==> src/rtl/minifloat_pkg.sv <==
// Shared definitions for the minifloat converter arbiter.
//   MANT_W/EXP_W : minifloat field widths (two's complement)
//   FRAC_W/FIX_W : fixed-point fraction bits and total result width
//   CNT_W        : accepted-request counter width
//   out_state_e  : result register occupancy
package minifloat_pkg;

  localparam int unsigned MANT_W = 4;
  localparam int unsigned EXP_W  = 3;
  localparam int unsigned FRAC_W = 4;
  localparam int unsigned FIX_W  = 11;
  localparam int unsigned CNT_W  = 16;

  typedef enum logic {
    ST_EMPTY = 1'b0,
    ST_FULL  = 1'b1
  } out_state_e;

endpackage

==> src/rtl/minifloat_to_fixed.sv <==
// Combinational minifloat to fixed-point converter: fix = mant * 2^exp * 2^FRAC_W.
//   mant : 4-bit two's complement mantissa
//   exp  : 3-bit two's complement exponent (-4..+3)
//   fix  : 11-bit two's complement result, 4 fractional bits
module minifloat_to_fixed
  import minifloat_pkg::*;
(
  input  logic [MANT_W-1:0] mant,
  input  logic [EXP_W-1:0]  exp,
  output logic [FIX_W-1:0]  fix
);

  logic signed [FIX_W-1:0] base;
  logic [EXP_W-1:0]        rshift;

  // Every mant/exp pair fits in FIX_W bits, so no saturation is needed.
  always_comb begin
    base   = {{(FIX_W - MANT_W - FRAC_W){mant[MANT_W-1]}}, mant, {FRAC_W{1'b0}}};
    rshift = EXP_W'(~exp + EXP_W'(1));
    if (exp[EXP_W-1]) begin
      fix = FIX_W'(base >>> rshift);
    end else begin
      fix = FIX_W'(base << exp[EXP_W-2:0]);
    end
  end

endmodule

==> src/rtl/minifloat_conv_arbiter.sv <==
// Round-robin arbiter sharing one minifloat converter between NREQ requesters,
// with a one-entry registered result and backpressure.
//   clk, reset            : clock, synchronous active-high reset
//   req_valid/req_ready   : per-requester handshake (req_ready one-hot grant)
//   req_mant/req_exp      : packed per-requester minifloat operands
//   out_valid/out_ready   : result handshake
//   out_data/out_id       : converted value and the requester that produced it
//   conv_count            : accepted-request count, wraps
module minifloat_conv_arbiter
  import minifloat_pkg::*;
#(
  parameter int unsigned NREQ = 4,
  parameter int unsigned IDW  = $clog2(NREQ)
) (
  input  logic                     clk,
  input  logic                     reset,
  input  logic [NREQ-1:0]          req_valid,
  input  logic [MANT_W*NREQ-1:0]   req_mant,
  input  logic [EXP_W*NREQ-1:0]    req_exp,
  output logic [NREQ-1:0]          req_ready,
  output logic                     out_valid,
  input  logic                     out_ready,
  output logic [FIX_W-1:0]         out_data,
  output logic [IDW-1:0]           out_id,
  output logic [CNT_W-1:0]         conv_count
);

  out_state_e        state_q, state_d;
  logic [IDW-1:0]    last_id;
  logic [IDW-1:0]    grant_id;
  logic [IDW-1:0]    idx;
  logic              grant_found;
  logic              allowed;
  logic              accept;
  logic [MANT_W-1:0] sel_mant;
  logic [EXP_W-1:0]  sel_exp;
  logic [FIX_W-1:0]  conv_fix;

  assign out_valid = (state_q == ST_FULL);

  // Grant opportunity: result slot free now or being drained this cycle.
  assign allowed = !reset && ((state_q == ST_EMPTY) || out_ready);

  // Round-robin search starting just after the last accepted requester.
  always_comb begin
    grant_found = 1'b0;
    grant_id    = '0;
    idx         = '0;
    for (int unsigned k = 1; k <= NREQ; k++) begin
      idx = IDW'((32'(last_id) + k) % NREQ);
      if (!grant_found && req_valid[idx]) begin
        grant_found = 1'b1;
        grant_id    = idx;
      end
    end
  end

  assign accept = allowed && grant_found;

  // One-hot ready plus operand mux; operands never feed back into the grant.
  always_comb begin
    req_ready = '0;
    sel_mant  = '0;
    sel_exp   = '0;
    for (int i = 0; i < int'(NREQ); i++) begin
      if (grant_id == IDW'(i)) begin
        req_ready[i] = accept;
        sel_mant     = req_mant[MANT_W*i +: MANT_W];
        sel_exp      = req_exp[EXP_W*i +: EXP_W];
      end
    end
  end

  minifloat_to_fixed u_conv (
    .mant (sel_mant),
    .exp  (sel_exp),
    .fix  (conv_fix)
  );

  // Result register occupancy.
  always_comb begin
    state_d = state_q;
    case (state_q)
      ST_EMPTY: if (accept) state_d = ST_FULL;
      ST_FULL:  if (!accept && out_ready) state_d = ST_EMPTY;
      default:  state_d = ST_EMPTY;
    endcase
  end

  always_ff @(posedge clk) begin
    if (reset) begin
      state_q    <= ST_EMPTY;
      out_data   <= '0;
      out_id     <= '0;
      conv_count <= '0;
      last_id    <= IDW'(NREQ - 1);
    end else begin
      state_q <= state_d;
      if (accept) begin
        out_data   <= conv_fix;
        out_id     <= grant_id;
        last_id    <= grant_id;
        conv_count <= conv_count + CNT_W'(1);
      end
    end
  end

endmodule

==> config.mk <==
export PLATFORM = ihp-sg13g2
export DESIGN_NAME = minifloat_conv_arbiter
export DESIGN_NICKNAME = d
export VERILOG_FILES = /design/src/rtl/minifloat_pkg.sv /design/src/rtl/minifloat_to_fixed.sv /design/src/rtl/minifloat_conv_arbiter.sv
export SDC_FILE = /design/constraint.sdc
export NUM_CORES = 1
export LEC_CHECK = 0
export BUFFER_PORTS_ARGS = -buffer_cell sg13g2_buf_2
export CORE_UTILIZATION = 35
export DETAILED_ROUTE_END_ITERATION = 8
export GPL_ROUTABILITY_DRIVEN = 0
export PLACE_DENSITY_LB_ADDON = 0.1
export SYNTH_ARGS = -nofsm -noshare
export SYNTH_HDL_FRONTEND = slang
export SYNTH_SLANG_ARGS = --single-unit
==> constraint.sdc <==
create_clock -name clk -period 2.85 [get_ports clk]
set_clock_uncertainty 0.2 [all_clocks]
set_input_delay 0.1425 -clock clk [delete_from_list [all_inputs] [get_ports clk]]
set_output_delay 0.1425 -clock clk [all_outputs]
set_load 0.01 [all_outputs]
; Word level (Yosys, flattened, before mapping)
; Index checks and enable logic that the tools add are counted.
[totals]
register_bits = 32
inputBits = 35
output_inout_bits = 34
elab_cells = 67
[classes]
add_sub_neg = 6
order_cmp = 4
eq_ne = 3
n_shift = 2
n_mux = 32
bitwise_logic = 2
reduce_logical = 13
[op_table]
columns = cell, count
row1 = "16-bit by 1-bit adder with 16-bit output, second input constant", 1
row2 = 4-bit two-way mux, 4
row3 = 1-bit two-way mux, 14
row4 = "2-bit by 3-bit < comparator with 1-bit output, second input constant", 4
row5 = 3-bit two-way mux, 4
row6 = 11-bit two-way mux, 1
row7 = 11-bit by 2-bit << shifter with 11-bit output, 1
row8 = 8-bit by 3-bit >>> shifter with 11-bit output, 1
row9 = 1-bit binary-select mux with 2-bit select, 4
row10 = 2-bit two-way mux, 4
row11 = 1-bit logical AND, 6
row12 = 1-bit zero test, 5
row13 = "2-bit by 1-bit adder with 2-bit output, second input constant", 2
row14 = "2-bit adder, second input constant", 2
row15 = "2-bit == test, second input constant", 2
row16 = "3-bit by 1-bit adder with 3-bit output, second input constant", 1
row17 = 3-bit NOT, 1
row18 = "2-bit by 1-bit == test with 1-bit output, second input constant", 1
row19 = 2-bit zero test, 1
row20 = 1-bit case mux with 2 select lines, 1
row21 = 1-bit logical OR, 1
row22 = 1-bit NOT, 1

; Longest topological paths before layout
; Gate-level depths: netlist of the first run.
[logic_depth]
word_depth = 22
depth_mapped = 9
depth_no_buf = 7

; Cells and area by module
; A second synthesis of the first run with hierarchy kept.
[unflattened]
hier_cells = 212
area_unflattened_um2 = 3541.6
[by_module_without_submodules]
columns = mod, n_inst, cells_each, area_each_um2, seq_area_each_um2
row1 = minifloat_conv_arbiter, 1, 175, 3142.5, 1567.6
row2 = minifloat_to_fixed, 1, 37, 399.2, 0.0

; Least setup slack after synthesis of the first run
; No wires, ideal clock.
[synth_timing]
path_kind = input -> register
startpoint = input req_valid[0]
endpoint = register out_data[9]
setup_ns = 0.119
t_arrival_ns = 1.233
required_time_ns = 2.531
path_slack_ns = 1.298
stages = 9
path_buffers = 2
path_cell_list = o21ai_1 > a21oi_1 > or3_1 > buf_8 > buf_16 > mux4_1 > nand3_1 > mux2_1 > a21o_1
[synth_between]
elab_chain_len = 21
word_cells_on_any_way = 40
classes_between = add/sub (1) / eq/ne (3) / shift (2) / mux (25) / bitwise (1) / reduce/logical (8)
[synth_lines]
columns = element, line
row1 = start: declaration, minifloat_conv_arbiter.sv:17  ; input logic [NREQ-1:0] req_valid,
row2 = 1-bit binary-select mux with 2-bit select, minifloat_conv_arbiter.sv:51  ; if (!grant_found && req_valid[idx]) begin
row3 = 1-bit two-way mux (not written as such), minifloat_conv_arbiter.sv:51
row4 = 1-bit two-way mux, minifloat_conv_arbiter.sv:51
row5 = 1-bit zero test, minifloat_conv_arbiter.sv:51
row6 = 1-bit logical AND, minifloat_conv_arbiter.sv:51
row7 = 1-bit two-way mux, minifloat_conv_arbiter.sv:51
row8 = 1-bit zero test, minifloat_conv_arbiter.sv:51
row9 = 1-bit logical AND, minifloat_conv_arbiter.sv:51
row10 = [... 2 more ...], n/a
row11 = 1-bit logical AND, minifloat_conv_arbiter.sv:51
row12 = 2-bit two-way mux, minifloat_conv_arbiter.sv:51
row13 = 2-bit zero test, minifloat_conv_arbiter.sv:66  ; if (grant_id == IDW'(i)) begin
row14 = 3-bit two-way mux (4 in a row), minifloat_conv_arbiter.sv:66
row15 = 3-bit NOT, minifloat_to_fixed.sv:19  ; rshift = EXP_W'(~exp + EXP_W'(1));
row16 = 3-bit by 1-bit adder with 3-bit output, minifloat_to_fixed.sv:19
row17 = 8-bit by 3-bit >>> shifter with 11-bit output, minifloat_to_fixed.sv:21  ; fix = FIX_W'(base >>> rshift);
row18 = 11-bit two-way mux, minifloat_to_fixed.sv:20  ; if (exp[EXP_W-1]) begin
row19 = end signal: assignment, minifloat_conv_arbiter.sv:100  ; out_data <= conv_fix;
row20 = end: declaration, minifloat_conv_arbiter.sv:23  ; output logic [FIX_W-1:0] out_data,
; Several ways; a longest one is shown, not always the timed one. The select of a mux whose other input is x is not followed.
; A chain may end at the register's enable or synchronous reset.

; Worst setup path after layout of the first run
[layout_timing]
startpoint = register last_id[1]
endpoint = register out_data[5]
[layout_between]
elab_chain_len = 22
word_cells_on_any_way = 44
classes_between = add/sub (5) / eq/ne (3) / shift (2) / mux (25) / bitwise (1) / reduce/logical (8)
[layout_lines]
columns = element, line
row1 = start: declaration, minifloat_conv_arbiter.sv:29  ; logic [IDW-1:0] last_id;
row2 = start signal: assignment, minifloat_conv_arbiter.sv:96  ; last_id <= IDW'(NREQ - 1);
row3 = start signal: assignment, minifloat_conv_arbiter.sv:102  ; last_id <= grant_id;
row4 = 2-bit by 1-bit adder with 2-bit output, minifloat_conv_arbiter.sv:50  ; idx = IDW'((32'(last_id) + k) % NREQ);
row5 = 1-bit binary-select mux with 2-bit select, minifloat_conv_arbiter.sv:51
row6 = 1-bit two-way mux (not written as such), minifloat_conv_arbiter.sv:51
row7 = 1-bit two-way mux, minifloat_conv_arbiter.sv:51
row8 = 1-bit zero test, minifloat_conv_arbiter.sv:51
row9 = 1-bit logical AND, minifloat_conv_arbiter.sv:51
row10 = 1-bit two-way mux, minifloat_conv_arbiter.sv:51
row11 = 1-bit zero test, minifloat_conv_arbiter.sv:51
row12 = [... 3 more ...], n/a
row13 = 1-bit logical AND, minifloat_conv_arbiter.sv:51
row14 = 2-bit two-way mux, minifloat_conv_arbiter.sv:51
row15 = 2-bit zero test, minifloat_conv_arbiter.sv:66
row16 = 3-bit two-way mux (4 in a row), minifloat_conv_arbiter.sv:66
row17 = 3-bit NOT, minifloat_to_fixed.sv:19
row18 = 3-bit by 1-bit adder with 3-bit output, minifloat_to_fixed.sv:19
row19 = 8-bit by 3-bit >>> shifter with 11-bit output, minifloat_to_fixed.sv:21
row20 = 11-bit two-way mux, minifloat_to_fixed.sv:20
; Several ways; a longest one is shown, not always the timed one. The select of a mux whose other input is x is not followed.

==> results of run 1 <==
-- repair_timing --
item,4_1_cts,5_1_grt
hold buffers,3,0
hold endpoints to repair,5,0
gates resized for setup,0,0
endpoints found under the setup margin,0,0
-- power by group through the flow --
stage	sequential (mW)	combinational (mW)	clock, mW
after detailed placement	0.672	0.258	0
after floorplan	0.675	0.196	0
after CTS	0.666	0.261	0.230
final	0.665	0.258	0.218
after global routing	0.669	0.286	0.248
after global placement	0.672	0.257	0
-- per-layer routing --
layer	global-route usage	vias to the layer above	share of wire
Metal5	0	-	0
Metal4	0	0	0.0045
Metal1	-	939	-
Metal2	0.1240	724	0.48
Metal3	0.1026	10	0.51
-- worst min path at each step --
stage / end / slack, ps
4_1_cts: out_data[3] / 90
3_5_place_dp: out_data[3] / 80
2_1_floorplan: last_id[0] / 90
5_1_grt: out_data[3] / 130
6_report: out_data[3] / 90
3_3_place_gp: out_data[3] / 80
-- sequential cells by signal, summed over array words and instances, names as in the netlist --
signal	cells
out_data	11
conv_count	16
out_id	2
out_valid	1
last_id	2
-- placed cells by master, fill, tap and decap left out --
master and instances:
mux2_1 5, tiehi 32, buf_4 9, nand4_1 3, mux2_2 1, xor2_1 9, nand3_1 6, nor3_2 3
and2_1 6, nor4_1 1, a21o_1 2, nor2_1 29, a221oi_1 2, nor4_2 2, and3_1 1, inv_1 14
buf_1 12, nand2_1 20, a21oi_1 11, mux4_1 9, nor3_1 3, o21ai_1 10, dlygate4sd3_1 3, nand2b_1 4
nand3b_1 2, nor2b_1 5, xnor2_1 7, buf_2 68, a22oi_1 6, or3_1 2, dfrbpq_1 32
-- layout make-up --
cell class              instances  area, sq um  area share
clock buffers                   9        130.6     0.02885
inverters                      14        76.20     0.01683
multi-input cells             149         1769      0.3906
flip-flops and latches         32         1568      0.3462
tie cells                      32        232.2     0.05128
repair buffers                 83        753.0      0.1663
-- per-stage QoR --
step / hold slack, ps / power, mW / setup slack (ps)
floorplan: 90.21 / 0.8716 / 1298
CTS: 92.92 / 1.157 / 815.7
global route: 128.7 / 1.203 / 650.4
finish: 88.33 / 1.141 / 821.3
detailed placement: 81.90 / 0.9307 / 781.5
global placement: 76.84 / 0.9294 / 799.7
-- worst reg2reg max path: cells and delay by family, from the launching register on --
| family | cells | stage delay, ps |
|---|---|---|
| AO/OA/AOI/OAI | 3 | 270 |
| buffers and inverters | 3 | 540 |
| flip-flops | 1 | 230 |
| multiplexers | 1 | 380 |
| AND/OR/NAND/NOR | 2 | 280 |
-- kinds of logic after synthesis --
| logic type | share of synthesized area |
|---|---|
| other | 0.002021 |
| buffers and inverters | 0.06873 |
| XOR/XNOR | 0.06468 |
| AO/OA/AOI/OAI | 0.08635 |
| flip-flops | 0.4366 |
| AND/OR/NAND/NOR | 0.2153 |
| multiplexers | 0.1263 |
==> impl_metrics.yaml, run 1 <==
outcome:
  status: "finished clean"
detailed_routing:
  dr.pass1.iters: 4
  wl_per_cell_um: 22.34
  viasPerCell: 5.245
  wl_metal4_um: 32
  wl_metal3_um: 3667
  vias: 1673
  wirelength_um: 7128
  drc: 0
  ant_nets: 0
  first_iter_violations: 68
  wl_metal2_um: 3427
placement:
  placed_cell_area_sq_mm: 0.004349
  placedCellCount: 307
  dp_hpwl_um: 5772
  portBuffers: 68
sta:
  drv_fanout: 0
  hold_viol_final: 0
  min_period_over_period: 0.7118
  fin_crit_ps: 2029
  max_slew_margin: 0.8652
  worst_pin_slew_ps: 338.0
  grt_setup_unrepaired: "false"
  timing.setup.tns_ps: 0
  maxSlewViolCount: 0
  fmax_mhz: 492.9
  setup_viol: 0
critical_path:
  crit_required_ps: 2740
  max_stage_delay_ps: 380
  arrival_ps: 1920
  path_cells: "inv_1 > a21oi_1 > or3_1 > buf_1 > mux4_1 > buf_1 > nor2_1 > a21oi_1 > a221oi_1"
  rr_startpoint: "last_id[1]"
  worstPathMaxFanout: 8
  cp-end-kind: "register"
  crit_type: "register to register"
  reg2regPathDepth: 9
  cp_num_cells: 9
  reg2reg_slack_ps: 820
  critical_path.top_delay_family: "buffers and inverters"
  critPathBufInv: 3
  critPathLaunchType: "register"
  setup.worst_path.end: "out_data[5]"
  cp_slowest_cell: "mux4_1"
  r2r-end: "out_data[5]"
  startpoint: "last_id[1]"
floorplan:
  design.core.area_sq_mm: 0.009907
  io_pins: 69
  die_height_um: 136.3
  start_util: 0.3625
  die_x_um: 136.3
  taps: 0
  die_area_sq_mm: 0.01857
  rows: 26
global_routing:
  antenna_found_initial: 0
  grt_first_pass_wirelength_um: 11190
  grt_pass1_vias: 1849
  grt_max_degree: 9
  grt_overflow_total: 0
  grt_usage: 0.05616
synth:
  ys_ff_latch: 32
  synth.avg_cell_area_sq_um: 17.35
  yosysSeqAreaShare: 0.4366
  synth_area_sq_mm: 0.003591
  synth_cells: 207
  synthTopCellsByArea: "dfrbpq_1 44%, mux4_1 9.6%, nor2_1 5.9%"
  ys_warn_count: 1
  synth_ff_type: "dfrbpq_1"
  synth.most_common_cell: "dfrbpq_1"
  ys_types: 31
  synth_area_leader_cell: "dfrbpq_1"
  synth_top_area_frac: 0.4366
  yosys-top-cells-count: "32 x dfrbpq_1, 29 x nor2_1, 20 x nand2_1, 14 x inv_1, 11 x a21oi_1"
clock_network:
  cts-root-buf: "buf_4"
  cts_buffer_depth: 2
  insertion_delay_ps: 220
  cts_tree: "built"
  clk_pin_slew_ps: 40
  postCtsSetupBuffers: 0
  numClockSinks: 32
  cts.htree.levels: 3
  cts_buffers: 9
finish:
  finalNetCount: 356
  antenna_cells: 0
  final_util: 0.4571
  instances_no_fill: 319
  fin_area_sq_mm: 0.004529
  areaGrowthSynthToFinish_pct: 26.12
  drive_gt1_frac: 0.2602
  fillCellCount: 611
worst_hold_path:
  holdPathStages: 2
  hp-start: "out_data[3]"
  hp-class: "register to register"
run:
  drv_cap: 0
pwr:
  combPwrFrac: 0.226
  sequentialPowerShare: 0.583
  p_sw_frac: 0.2128
  power_frac_clock: 0.191
  switchingPower_mw: 0.2427
  p_per_area_mw_per_mm2: 251.9
  vdd.ir_drop.worst_mv: 2.705
  p_leak_nw: 355.0
  p_int_mw: 0.8978
Power figures use the tool's default switching activity.
==> run 2: changes to the inputs <==
==> constraint.sdc (replaced) <==
create_clock -name clk -period 1.97 [get_ports clk]
set_clock_uncertainty 0.2 [all_clocks]
set_input_delay 0.0985 -clock clk [delete_from_list [all_inputs] [get_ports clk]]
set_output_delay 0.0985 -clock clk [all_outputs]
set_load 0.01 [all_outputs]
==> run 2 against run 1 <==
  * First-iteration DRC count increased by 15%
  * Combinational power grew 48%
  * Die area did not move
  * Critical path type unchanged
==> impl_metrics.yaml, run 2 (synthesized netlist as in run 1, its figures left out) <==
sta:
  maxSlewViolCount: 0
  finalWorstSetupSlack_ps: 144.1
  worst_pin_slew_ps: 362.1
  setup_viol: 0
  hold_viol_final: 0
  min_period_over_period: 0.9269
  timing.setup.tns_ps: 0
  max_slew_margin: 0.8556
  fmax_mhz: 547.7
  fin_crit_ps: 1826
  drv_fanout: 0
  grt_setup_unrepaired: "false"
clock_network:
  postCtsSetupBuffers: 0
  insertion_delay_ps: 220
  cts_buffers: 9
  cts.htree.levels: 3
  cts_buffer_depth: 2
  clk_pin_slew_ps: 40
  numClockSinks: 32
  cts_tree: "built"
  cts-root-buf: "buf_4"
global_routing:
  grt_first_pass_wirelength_um: 11510
  grt_usage: 0.05777
  grt_max_degree: 9
  grt_pass1_vias: 1827
  grt_overflow_total: 0
  antenna_found_initial: 0
pwr:
  p_per_area_mw_per_mm2: 363.4
  vdd.ir_drop.worst_mv: 5.088
  p_total_mw: 1.662
  p_leak_nw: 351.0
critical_path:
  crit_path_frequent_cell: "o21ai_1"
  arrival_ps: 1730
  crit_type: "register to register"
  max_stage_delay_ps: 310
  cp_slowest_cell: "mux4_1"
  worstPathMaxFanout: 6
  cp-end-kind: "register"
  critPathLaunchType: "register"
  path_cells: "inv_1 > a21oi_1 > or3_1 > buf_1 > mux4_1 > mux2_2 > o21ai_1 > o21ai_1"
  crit_required_ps: 1870
  reg2regPathDepth: 8
floorplan:
  die_height_um: 136.3
  io_pins: 69
  start_util: 0.3625
  die_area_sq_mm: 0.01857
  die_x_um: 136.3
  design.core.area_sq_mm: 0.009907
  taps: 0
  rows: 26
finish:
  drive_gt1_frac: 0.2585
  layout_common_cells: "69 x buf_2, 32 x dfrbpq_1, 32 x tiehi, 29 x nor2_1, 20 x nand2_1"
  largest-register: "conv_count"
  final_common_cell: "buf_2"
  reg_top3: "conv_count (16), out_data (11)"
  fillCellCount: 622
  areaGrowthSynthToFinish_pct: 27.39
  antenna_cells: 0
  final_util: 0.4617
  largest_register_ffs: 16
  finalNetCount: 362
detailed_routing:
  wirelength_um: 7240
  vias: 1698
  wl_metal4_um: 25
  viasPerCell: 5.225
  dr.pass1.iters: 4
  first_iter_violations: 78
  wl_per_cell_um: 22.28
  ant_nets: 0
  drc: 0
  wl_metal2_um: 3563
  wl_metal3_um: 3650
run:
  drv_cap: 0
worst_hold_path:
  holdPathStages: 2
  hp-class: "register to register"
placement:
  pre_cts_slack_ps: 119.5
  portBuffers: 68
  dp_hpwl_um: 5891
outcome:
  status: "finished clean"
[run 2: stage by stage]
stage / hold WS (ps) / area, sq um / instances
6_report: 91.61 / 4574 / 325
5_1_grt: 122.8 / 4574 / 325
4_1_cts: 96.62 / 4574 / 325
3_5_place_dp: 71.49 / 4394 / 313
3_3_place_gp: 73.64 / 4394 / 313
2_1_floorplan: 51.47 / 3816 / 238
[run 2: metal layers]
| layer | global-route usage | up-vias | part of all wire |
|---|---|---|---|
| Metal5 | 0 | - | 0 |
| Metal4 | 0 | 0 | 0.0035 |
| Metal3 | 0.1030 | 4 | 0.50 |
| Metal2 | 0.1309 | 739 | 0.49 |
| Metal1 | - | 955 | - |
[run 2: worst paths after layout]
kind	slack, ps	endpoint	startpoint
setup / recovery	140	out_data[8]	last_id[1]
hold / removal	90	out_data[3]	out_data[3]
setup reg to reg	140	out_data[8]	last_id[1]
hold reg to reg	90	out_data[3]	out_data[3]
[run 2: layout make-up]
type	instances	area [sq um]	share of cell area
clock buffer	9	130.6	0.02856
tie	32	232.2	0.05077
inverter	14	76.20	0.01666
multi-input combinational	149	1769	0.3868
timing repair buffer	89	798.3	0.1745
sequential	32	1568	0.3427
[run 2: where the power goes]
| group | total (mW) | switching [mW] | internal (mW) |
|---|---|---|---|
| clock network | 0.319 | 0.152 | 0.167 |
| registers | 0.962 | 0.0205 | 0.942 |
| logic | 0.381 | 0.185 | 0.196 |
| total | 1.66 | 0.357 | 1.30 |
[run 2: critical path: cells and delay by family, from the launching register on]
kind                   cells  cell delay, ps
AO/OA/AOI/OAI              3             230
buffers and inverters      2             290
flip-flops                 1             240
multiplexers               2             490
AND/OR/NAND/NOR            1             240
[run 2: what timing repair did]
| action | CTS | global route |
|---|---|---|
| hold buffers | 3 | 0 |
| endpoints found under the hold margin | 5 | 0 |
| gates resized for setup | 0 | 0 |
==> run 3: changes to the inputs <==
--- a/config.mk
+++ b/config.mk
@@ -9,6 +9,7 @@
 export CORE_UTILIZATION = 35
 export DETAILED_ROUTE_END_ITERATION = 8
 export GPL_ROUTABILITY_DRIVEN = 0
+export GPL_TIMING_DRIVEN = 0
 export PLACE_DENSITY_LB_ADDON = 0.1
 export SYNTH_ARGS = -nofsm -noshare
 export SYNTH_HDL_FRONTEND = slang
==> run 3 against run 2 <==
  * Cell area up 3.4%
  * Count of clock-buffer cells in the layout unchanged
  * Sequential share of layout area decreased by 1.1 points
  * First-iteration DRC count rose by 13%
  * Via count up 0.53%
  * Clock power about the same
  * Non-clock buffer count is 7 higher
  * Largest cell class unchanged
==> impl_metrics.yaml, run 3 (synthesized netlist as in run 1, its figures left out) <==
outcome:
  status: "finished clean"
global_routing:
  use_metal4: 0
  grt.metal3_usage: 0.1046
  antenna_found_initial: 0
  grt_pass1_vias: 1872
  top_usage_layer: "Metal2"
  grt_overflow_total: 0
  grt_usage: 0.06005
  grt_first_pass_wirelength_um: 11950
  grtUsagemetal2: 0.1393
  grt_max_degree: 9
clock_network:
  cts_buffer_depth: 2
  cts_buffers: 9
  numClockSinks: 32
  cts-root-buf: "buf_4"
  cts.htree.levels: 3
  cts_tree: "built"
  clk_pin_slew_ps: 40
  insertion_delay_ps: 220
critical_path:
  arrival_ps: 1740
  crit_required_ps: 1870
  cp-end-kind: "register"
  crit_type: "input pin to register"
  critPathLaunchType: "input pin"
  worstPathMaxFanout: 8
pwr:
  sequentialPowerShare: 0.562
  p_sw_frac: 0.2164
  p_total_mw: 1.711
  combPwrFrac: 0.253
  switchingPower_mw: 0.3702
  power_frac_clock: 0.185
  p_leak_nw: 344.5
  p_per_area_mw_per_mm2: 361.6
  p_int_mw: 1.340
  vdd.ir_drop.worst_mv: 1.795
detailed_routing:
  drc: 0
  wirelength_um: 7697
  wl_per_cell_um: 23.18
  viasPerCell: 5.142
  first_iter_violations: 88
  vias: 1707
  ant_nets: 0
  dr.pass1.iters: 4
floorplan:
  start_util: 0.3625
  die_x_um: 136.3
  die_height_um: 136.3
  design.core.area_sq_mm: 0.009907
  taps: 0
  die_area_sq_mm: 0.01857
  io_pins: 69
  rows: 26
sta:
  min_period_over_period: 0.9346
  worst_pin_slew_ps: 353.1
  max_slew_margin: 0.8592
  fmax_mhz: 543.2
  drv_fanout: 0
  maxSlewViolCount: 0
  timing.setup.tns_ps: 0
  setup_viol: 0
  fin_crit_ps: 1841
  hold_viol_final: 0
  grt_setup_unrepaired: "false"
finish:
  layout_common_cells: "72 x buf_2, 32 x dfrbpq_1, 32 x tiehi, 29 x nor2_1, 20 x nand2_1"
  instances_no_fill: 332
  largest-register: "conv_count"
  fin_area_sq_mm: 0.004730
  antenna_cells: 0
  final_util: 0.4775
  reg_top3: "conv_count (16), out_data (11)"
  largest_register_ffs: 16
  drive_gt1_frac: 0.2831
  areaGrowthSynthToFinish_pct: 31.73
  final_common_cell: "buf_2"
  finalNetCount: 369
placement:
  placed_cell_area_sq_mm: 0.004505
  portBuffers: 68
  placedCellCount: 316
  dp_hpwl_um: 6211
worst_hold_path:
  hp-class: "register to register"
run:
  drv_cap: 0
run 3: cell types whose count changed in the layout (fill, tap and decap cells not counted):
cell,change
buf_2,+3
dlygate4sd3_1,+1
buf_4,+5
buf_1,-4
buf_16,+1
buf_8,+1
run 3: path summary, 6_finish.rpt:
check / start / end / slack (ps) / depth (start not counted)
worst max-delay path: req_valid[2] / out_data[8] / 130 / 11
worst min-delay path: out_data[3] / out_data[3] / 90 / 2
worst max register to register: last_id[1] / out_data[8] / 150 / 10
worst min register to register: out_data[3] / out_data[3] / 90 / 2
run 3: through the flow:
step           setup WS [ps]  hold WS [ps]
2_1_floorplan          433.6         51.47
3_3_place_gp           250.0         76.39
3_5_place_dp          -7.624         80.54
4_1_cts                19.56         91.45
5_1_grt                23.17         117.4
6_report               128.9         86.33
run 3: layer usage:
metal	up-vias	routed length, um
Metal1	963	-
Metal2	726	3791
Metal3	18	3827
Metal4	0	78
Metal5	-	0
run 3: area by class of cell:
type / instances / area [sq um]
timing repair buffer: 85 / 783.8
buffer: 11 / 170.6
multi-input combinational: 149 / 1769
fill: 610 / 5176
inverter: 14 / 76.20
clock buffer: 9 / 130.6
sequential: 32 / 1568
tie: 32 / 232.2
run 3: repair_timing:
item,CTS,global route
setup buffers,2,1
endpoints found under the setup margin,1,12
pin swaps,0,1
gates resized for setup,0,3
hold buffers,4,0
hold endpoints to repair,3,0
run 3: worst max-delay path: stages:
cell           delay [ps]
dlygate4sd3_1         360
buf_2                  90
nor2_1                 60
or3_1                 110
buf_8                  90
buf_16                 70
buf_2                 160
mux4_1                330
mux2_2                190
o21ai_1               110
o21ai_1                70
run 3: power groups by stage:
stage	sequential, mW	combinational (mW)	clock [mW]
6_report	0.962	0.433	0.316
5_1_grt	0.967	0.473	0.360
4_1_cts	0.963	0.432	0.331
3_5_place_dp	0.972	0.422	0
3_3_place_gp	0.972	0.407	0
2_1_floorplan	0.977	0.284	0
